===== src/rtl/spi_post_arbiter.sv =====
// spi_post_arbiter
//
// Round-robin arbiter that shares one SPI controller among four requesters.
// A transaction runs through these states:
//   1. A request is granted.
//   2. GO is raised toward the controller.
//   3. The arbiter waits for the synchronized BUSY to rise, then to fall.
//   4. The received word is returned with a one-cycle DONE pulse to the
//      granted requester.
//   5. GO is held low for GAP_CYC cycles so the controller's divided clock
//      domain sees it drop before the next transaction starts.
//
// Optional feature macro: SPI_ARB_TIMEOUT_EN
//   When defined, a 24-bit watchdog counts the cycles spent in LAUNCH and XFER.
//   After TIMEOUT_CYC cycles it forces completion with ERR=1.
//   When undefined, ERR is tied low and the arbiter waits indefinitely.
//
// Ports:
//   CLK       system clock
//   RST       asynchronous active-high reset
//   REQ[3:0]  request, one bit per requester
//   TX_BUS    requester i's TX word at [16i+15:16i]
//   GNT[3:0]  one-hot grant, held through the transaction
//   DONE[3:0] one-cycle completion pulse to the granted requester
//   RX_DATA   received word, held until the next normal completion
//   ERR       valid with DONE, 1 = watchdog timeout
//   ARB_BUSY  high in every state except IDLE
//   SPI_GO    GO to the controller
//   SPI_TX    TX word to the controller
//   SPI_RX    RX word from the controller
//   SPI_BUSY  BUSY from the controller (asynchronous to CLK)

module spi_post_arbiter #(
    parameter logic [15:0] GAP_CYC     = 16'd64,
    parameter logic [23:0] TIMEOUT_CYC = 24'd1_000_000
) (
    input  logic        CLK,
    input  logic        RST,
    input  logic [3:0]  REQ,
    input  logic [63:0] TX_BUS,
    output logic [3:0]  GNT,
    output logic [3:0]  DONE,
    output logic [15:0] RX_DATA,
    output logic        ERR,
    output logic        ARB_BUSY,
    output logic        SPI_GO,
    output logic [15:0] SPI_TX,
    input  logic [15:0] SPI_RX,
    input  logic        SPI_BUSY
);

    typedef enum logic [2:0] {
        S_IDLE,
        S_LAUNCH,
        S_XFER,
        S_DONE,
        S_GAP
    } state_t;

    state_t      state;
    state_t      state_next;

    logic        busy_meta;
    logic        busy_s;
    logic [1:0]  last_grant;
    logic [1:0]  gnt_idx;
    logic [1:0]  grant_idx;
    logic        grant_found;
    logic [15:0] gap_cnt;
    logic        gap_last;
    logic        complete_ok;
    logic        complete_to;
    logic        timeout_hit;

    // Two-flop synchronizer for the controller's BUSY
    always_ff @(posedge CLK or posedge RST) begin
        if (RST) begin
            busy_meta <= 1'b0;
            busy_s    <= 1'b0;
        end else begin
            busy_meta <= SPI_BUSY;
            busy_s    <= busy_meta;
        end
    end

    // Round-robin search. Walking the offsets from farthest to nearest lets
    // the nearest set bit after last_grant overwrite the others.
    always_comb begin
        grant_found = 1'b0;
        grant_idx   = last_grant + 2'd1;
        for (int i = 3; i >= 0; i--) begin
            if (REQ[last_grant + 2'(i) + 2'd1]) begin
                grant_found = 1'b1;
                grant_idx   = last_grant + 2'(i) + 2'd1;
            end
        end
    end

    // Widened compare so GAP_CYC=0 still yields a single GAP cycle
    assign gap_last = (({1'b0, gap_cnt} + 17'd1) >= {1'b0, GAP_CYC});

`ifdef SPI_ARB_TIMEOUT_EN
    logic [23:0] wd_cnt;
    logic        err_r;

    always_ff @(posedge CLK or posedge RST) begin
        if (RST) begin
            wd_cnt <= 24'd0;
        end else if (state == S_IDLE) begin
            wd_cnt <= 24'd0;
        end else if (state == S_LAUNCH || state == S_XFER) begin
            wd_cnt <= wd_cnt + 24'd1;
        end
    end

    // Fires in the last allowed cycle so DONE lands TIMEOUT_CYC cycles after LAUNCH entry
    assign timeout_hit = (state == S_LAUNCH || state == S_XFER) &&
                         (({1'b0, wd_cnt} + 25'd1) >= {1'b0, TIMEOUT_CYC});

    always_ff @(posedge CLK or posedge RST) begin
        if (RST) begin
            err_r <= 1'b0;
        end else if (complete_ok) begin
            err_r <= 1'b0;
        end else if (complete_to) begin
            err_r <= 1'b1;
        end
    end

    assign ERR = err_r;
`else
    logic unused_timeout;
    assign unused_timeout = ^TIMEOUT_CYC;
    assign timeout_hit    = 1'b0;
    assign ERR            = 1'b0;
`endif

    // A normal end in XFER takes precedence over a coincident timeout because its data is valid
    assign complete_ok = (state == S_XFER) && !busy_s;
    assign complete_to = timeout_hit && !complete_ok;

    always_ff @(posedge CLK or posedge RST) begin
        if (RST) begin
            state <= S_IDLE;
        end else begin
            state <= state_next;
        end
    end

    always_comb begin
        state_next = state;
        case (state)
            S_IDLE: begin
                if (grant_found) begin
                    state_next = S_LAUNCH;
                end
            end
            S_LAUNCH: begin
                if (complete_to) begin
                    state_next = S_DONE;
                end else if (busy_s) begin
                    state_next = S_XFER;
                end
            end
            S_XFER: begin
                if (complete_ok || complete_to) begin
                    state_next = S_DONE;
                end
            end
            S_DONE: begin
                state_next = S_GAP;
            end
            S_GAP: begin
                if (gap_last) begin
                    state_next = S_IDLE;
                end
            end
            default: begin
                state_next = S_IDLE;
            end
        endcase
    end

    // DONE and RX_DATA are registered on the completing edge so they appear together with the DONE state
    always_ff @(posedge CLK or posedge RST) begin
        if (RST) begin
            GNT        <= 4'd0;
            DONE       <= 4'd0;
            RX_DATA    <= 16'd0;
            SPI_TX     <= 16'd0;
            last_grant <= 2'd3;
            gnt_idx    <= 2'd0;
            gap_cnt    <= 16'd0;
        end else begin
            DONE <= 4'd0;

            if (state == S_IDLE && grant_found) begin
                GNT     <= 4'b0001 << grant_idx;
                gnt_idx <= grant_idx;
                SPI_TX  <= TX_BUS[{grant_idx, 4'd0} +: 16];
            end

            if (complete_ok) begin
                DONE    <= GNT;
                RX_DATA <= SPI_RX;
            end else if (complete_to) begin
                DONE <= GNT;
            end

            if (state == S_DONE) begin
                last_grant <= gnt_idx;
                GNT        <= 4'd0;
            end

            if (state == S_GAP) begin
                gap_cnt <= gap_cnt + 16'd1;
            end else begin
                gap_cnt <= 16'd0;
            end
        end
    end

    assign SPI_GO   = (state == S_LAUNCH);
    assign ARB_BUSY = (state != S_IDLE);

endmodule


===== config.mk =====
export PLATFORM = asap7
export DESIGN_NAME = spi_post_arbiter
export DESIGN_NICKNAME = d
export VERILOG_FILES = /design/src/rtl/spi_post_arbiter.sv
export SDC_FILE = /design/constraint.sdc
export NUM_CORES = 1
export LEC_CHECK = 0
export BUFFER_PORTS_ARGS = -buffer_cell BUFx2_ASAP7_75t_R
export CAP_MARGIN = 20
export CELL_PAD_IN_SITES_DETAIL_PLACEMENT = 0
export CELL_PAD_IN_SITES_GLOBAL_PLACEMENT = 1
export CORE_ASPECT_RATIO = 1.1
export CORE_MARGIN = 1
export CORE_UTILIZATION = 36
export CORNER = BC
export DETAILED_ROUTE_END_ITERATION = 12
export PLACE_DENSITY_LB_ADDON = 0.1
export SETUP_SLACK_MARGIN = 40.0
export SYNTH_ARGS = -nofsm -noshare
export SYNTH_HDL_FRONTEND = slang
export SYNTH_SLANG_ARGS = --single-unit
export TNS_END_PERCENT = 5

===== constraint.sdc =====
# times in ps, capacitances in fF
create_clock -name CLK -period 260 [get_ports CLK]
set_clock_uncertainty 5 [all_clocks]
set_input_delay 13 -clock CLK [delete_from_list [all_inputs] [get_ports CLK]]
set_output_delay 13 -clock CLK [all_outputs]
set_load 1 [all_outputs]

* Yosys cells after proc, flatten, opt, wreduce, memory -nomap -nowiden
Cells that the tools add are included.
** Cells by class
- $add $sub $neg :: 8
- Order comparisons :: 5
- Eq/ne operators :: 8
- Shifts and indexed selects :: 2
- Multiplexer cells :: 25
- Reductions and logical operators :: 7
** Operators with widths (number)
- 64-bit by 7-bit indexed part select with 16-bit output :: 1
- 16-bit by 1-bit adder with 17-bit output (second input constant) :: 1
- 17-bit by 7-bit >= comparator with 1-bit output (second input constant) :: 1
- 16-bit by 1-bit adder with 16-bit output (second input constant) :: 1
- 16-bit 2-to-1 mux :: 1
- 3-bit case mux with 5 select lines :: 1
- 2-bit by 3-bit < comparator with 1-bit output (second input constant) :: 4
- 3-bit 2-to-1 mux :: 4
- 4-bit 2-to-1 mux :: 3
- 2-bit by 1-bit adder with 2-bit output (second input constant) :: 4
- 1-bit binary-select mux with 2-bit select :: 4
- 1-bit 2-to-1 mux :: 8
- 2-bit 2-to-1 mux :: 4
- 3-bit by 2-bit equality test with 1-bit output (second input constant) :: 2
- 2-bit != test (second input constant) :: 3
- 2-bit adder (second input constant) :: 2
- 4-bit AND reduction :: 1
- 1-bit by 2-bit left shift with 4-bit output (first input constant) :: 1
- 3-bit by 1-bit equality test with 1-bit output (second input constant) :: 1
- 3-bit equality test (second input constant) :: 1
- 3-bit zero test :: 1
- 3-bit nonzero test :: 1
- 1-bit logical AND :: 2
- 2-bit by 1-bit != test with 1-bit output (second input constant) :: 1
- other kinds (2) :: 2
** Storage, ports and cells
- Register bits after elaboration :: 65
- Input bits :: 87
- Output and inout port bits :: 43

* Logic depth before layout (Yosys ltp)
- Word-level depth :: 11
- Gate-level depth with buffers :: 8

* Least setup slack after synthesis
Ideal clock, no wire load.
- Path kind :: flip-flop to flip-flop
- From :: register gap_cnt[0]
- To :: register gap_cnt[15]
- Arrival :: 236.2 ps
- Data required time :: 240.2 ps
- Setup slack :: 4.0 ps
- Stages on the path, launching flop included :: 7
- Path buffers :: 0
- Period minus slack after synthesis :: 256.0 ps
- Cells stage by stage :: DFFASRHQNx1 OR5x1 OR5x1 OR4x2 OR3x2 OAI21x1 AND3x2
** Between the ends
- Word-level cells in the longest chain between the ends :: 2
** Ends and longest elaborated chain
- start, declared :: RTL line 69 : logic [15:0] gap_cnt;
- start signal, assigned :: RTL line 216 : gap_cnt <= gap_cnt + 16'd1;
- 16-bit by 1-bit adder with 16-bit output :: RTL line 216
- 16-bit 2-to-1 mux :: RTL line 215 : if (state == S_GAP) begin
No other way between the ends.
A chain may end at the register's enable or synchronous reset.

* Worst setup path in the final report
- From :: register gap_cnt[3]
- To :: register gap_cnt[15]
The elaborated chain is that of the path after synthesis.

==> impl_metrics.yaml <==
status:
  status: "finished clean"
clock_tree:
  clk_pin_slew_ps: 17
  clk_latency_ps: 47
  cts_tree: "built"
  htree_levels: 3
  cts_made_buffers: 9
  clockBufferDepth: 2
  clockRootBuffer: "BUFx4"
  clock_sinks: 65
detailed_routing:
  first_iter_violations: 91
  first_pass_iters: 4
  vias_per_cell: 5.81
  ant_nets: 0
  wl_per_cell_um: 1.58
  totalWireLength_um: 1190
  drc_errors: 0
  via_count: 4393
logic_synthesis:
  yosysWarningCount: 1
  yosys-top-cells-area: "DFFASRHQNx1 49%, AND3x1 6.4%, NAND2x1 5.1%"
  syn-instance-count: 349
  seq_area_frac_synth_pct: 49.1
  syn_area_per_cell_um2: 0.144
  netlist.top_cell.by_area: "DFFASRHQNx1"
  synth-seq-cells: 65
  synth_top_area_share_pct: 49.1
  synth_area_um2: 50.2
  ys_types: 32
power_and_ir_drop:
  p_leak_nw: 36.5
  power.density_nw_per_um2: 25400
  ir_worst_vdd_mv: 10.0
setup_path:
  crit_type: "reg -> reg"
  worst-path-max-fanout: 4
  cp.depth: 6
  r2r_start: "gap_cnt[3]"
  reg2reg_depth: 6
  worst-path-buf-inv: 0
  end_kind: "register"
  crit_required_ps: 288
  cp_slowest_cell: "DFFASRHQNx1"
  startpoint: "gap_cnt[3]"
  start_kind: "register"
  cpMostUsedCell: "OR5x1"
  path_cells: "OR5x1 > OR5x1 > OR4x2 > OR3x2 > OAI21x1 > AND3x2"
  crit_path_max_incr_delay_ps: 44
  cp_data_arrival_time_ps: 252
  cpLargestDelayFamily: "simple AND/OR/NAND/NOR gates"
global_route:
  grt_pass1_wl_um: 1970
  grt_max_degree: 43
  track_usage_pct: 7.79
  grt_pass1_vias: 4294
  grt.overflow.total: 0
die:
  chipHeight_um: 14.4
  die-area_um2: 191
  ios: 130
  start_util_pct: 36.8
  rows: 45
  core_um2: 136
  die_x_um: 13.3
cells_and_area:
  num-fill-cells: 773
  n_antenna_cell: 0
  design_area_um2: 75.0
  regArea_um2: 24.6
  nets: 748
  multiInputGateArea_um2: 22.0
  drive_gt1_share_pct: 50.9
  stdcell_count: 756
  area_growth_pct: 49.3
timing:
  fmax_mhz: 4450
  hold_viol: 0
  rsz0062_at_grt: "yes"
  relSlewSlack_pct: 54.5
  setup_viol: 0
  finalCritPeriodShare_pct: 86.4
  setup-tns-final_ps: 0
  maxSlewViolCount: 0
  fin_crit_ps: 225
  worst_pin_slew_ps: 145
place:
  dp_hpwl_um: 870
  portBuffers: 128
  placed_cell_area_um2: 64.8
  dp.cells: 625
  gp_congestion: 0.519
min_path:
  worst_hold_path.num_cells: 4
  hold_start: "TX_BUS[45]"
  hold_path_class: "in -> reg"
job:
  drv_cap: 0
==> layout make-up <==
class / count / share of cell area (%)
Sequential cell: 65 / 32.9
Tie cell: 66 / 3.85
Tap cell: 90 / 3.50
Clock inverter: 4 / 0.408
Multi-Input combinational cell: 213 / 29.3
Inverter: 51 / 3.01
Clock buffer: 12 / 1.87
Timing Repair Buffer: 255 / 25.2
==> tightest hold or removal path: cells and delay by family <==
family                 cells  cell delay (ps)
AOI/OAI and AO/OA          2               30
buffers and inverters      2               22
==> synth_stat cells <==
cell         instances
OR3x4                1
XOR2x2               2
OR4x1                2
AO32x1               4
BUFx2               18
OR5x1                2
AO221x1             10
AO21x1              25
AOI211x1             6
AND3x1              37
AO22x1               8
AND3x2               1
DFFASRHQNx1         65
TIELOx1              1
TIEHIx1              1
NOR2x1               7
NAND2x1             29
OAI21x1              5
XNOR2x2              1
OA33x2               1
AO222x2              5
AOI21x1              6
OR2x2                2
OA21x2              23
OR3x2                1
AND2x2              22
OR2x4                4
OR3x1                4
OR4x2                1
AND4x1               3
AND4x2               1
INVx1               51
==> routing by layer <==
metal / routed length (um) / track usage, % / up-vias / part of all wire (%)
M7: 0 / 0 / - / 0
M6: 0 / 0 / 0 / 0
M5: 52 / 3.29 / 0 / 4.4
M4: 119 / 3.19 / 63 / 10
M3: 559 / 15.1 / 266 / 47
M2: 459 / 16.8 / 2310 / 39
M1: - / - / 1754 / -
==> cells in the final DEF, fill, tap and decap left out, types with 2 or more instances in the layout <==
master and count:
AO221x1 10, BUFx4 9, OAI21x1 5, NAND2x1 29
AO222x2 5, OR5x1 2, AO21x1 25, BUFx2 239
TIEHIx1 65, INVx1 49, OR2x2 2, INVx2 2
OA21x2 23, AOI211x1 6, INVx3 3, XOR2x2 2
AND3x1 37, OR4x1 2, NOR2x1 7, OR2x4 4
DFFASRHQNx1 65, AOI21x1 6, AO32x1 3, OR3x1 4
AO22x1 8, BUFx3 16, AND2x2 22, AND4x1 3
==> report_power, final <==
| group | total (mW) | internal (mW) | switching [mW] |
|---|---|---|---|
| logic | 1.03 | 0.570 | 0.463 |
| registers | 0.595 | 0.511 | 0.0838 |
| clock network | 0.278 | 0.138 | 0.139 |
==> worst paths after layout <==
path | slack (ps) | endpoint
min | 2 | SPI_TX[13]
max in group asynchronous | 172 | SPI_TX[3]
max | 35 | gap_cnt[15]
max reg2reg | 35 | gap_cnt[15]
min in group asynchronous | 3 | RX_DATA[13]
min reg2reg | 27 | busy_s
==> stage by stage <==
stage	power (mW)	setup slack, ps	utilization, %	hold WS (ps)
2_1_floorplan	1.32	9.10	-	-1.97
6_report	1.91	35.5	54.9	1.69
4_1_cts	1.92	35.4	54.8	0.0207
3_3_place_gp	1.55	30.9	47.5	9.23
5_1_grt	1.99	29.2	54.9	0.152
3_5_place_dp	1.55	28.5	47.5	9.29
==> state kept, by name, indices dropped and copies added, names as in the netlist <==
register and count:
gnt_idx 2, gap_cnt 16, DONE 4, state 3, RX_DATA 16, busy_meta 1, SPI_TX 16, busy_s 1
last_grant 2, GNT 4
==> logic make-up after synthesis <==
logic type,count (synthesis),synth area share (%)
AO/OA/AOI/OAI,93,21.6
XOR/XNOR,3,0.958
buffers and inverters,69,7.05
flip-flops,65,49.1
other,2,0.174
AND/OR/NAND/NOR,117,21.1
==> what timing repair did <==
item / 4_1_cts / 5_1_grt
gates resized for setup: 2 / 0
endpoints found under the setup margin: 16 / 34
endpoints found under the hold margin: 72 / 1
hold buffers: 108 / 2
pin swaps: 1 / 0
setup buffers: 5 / 0
No activity file was read; power rests on OpenSTA's default activity.
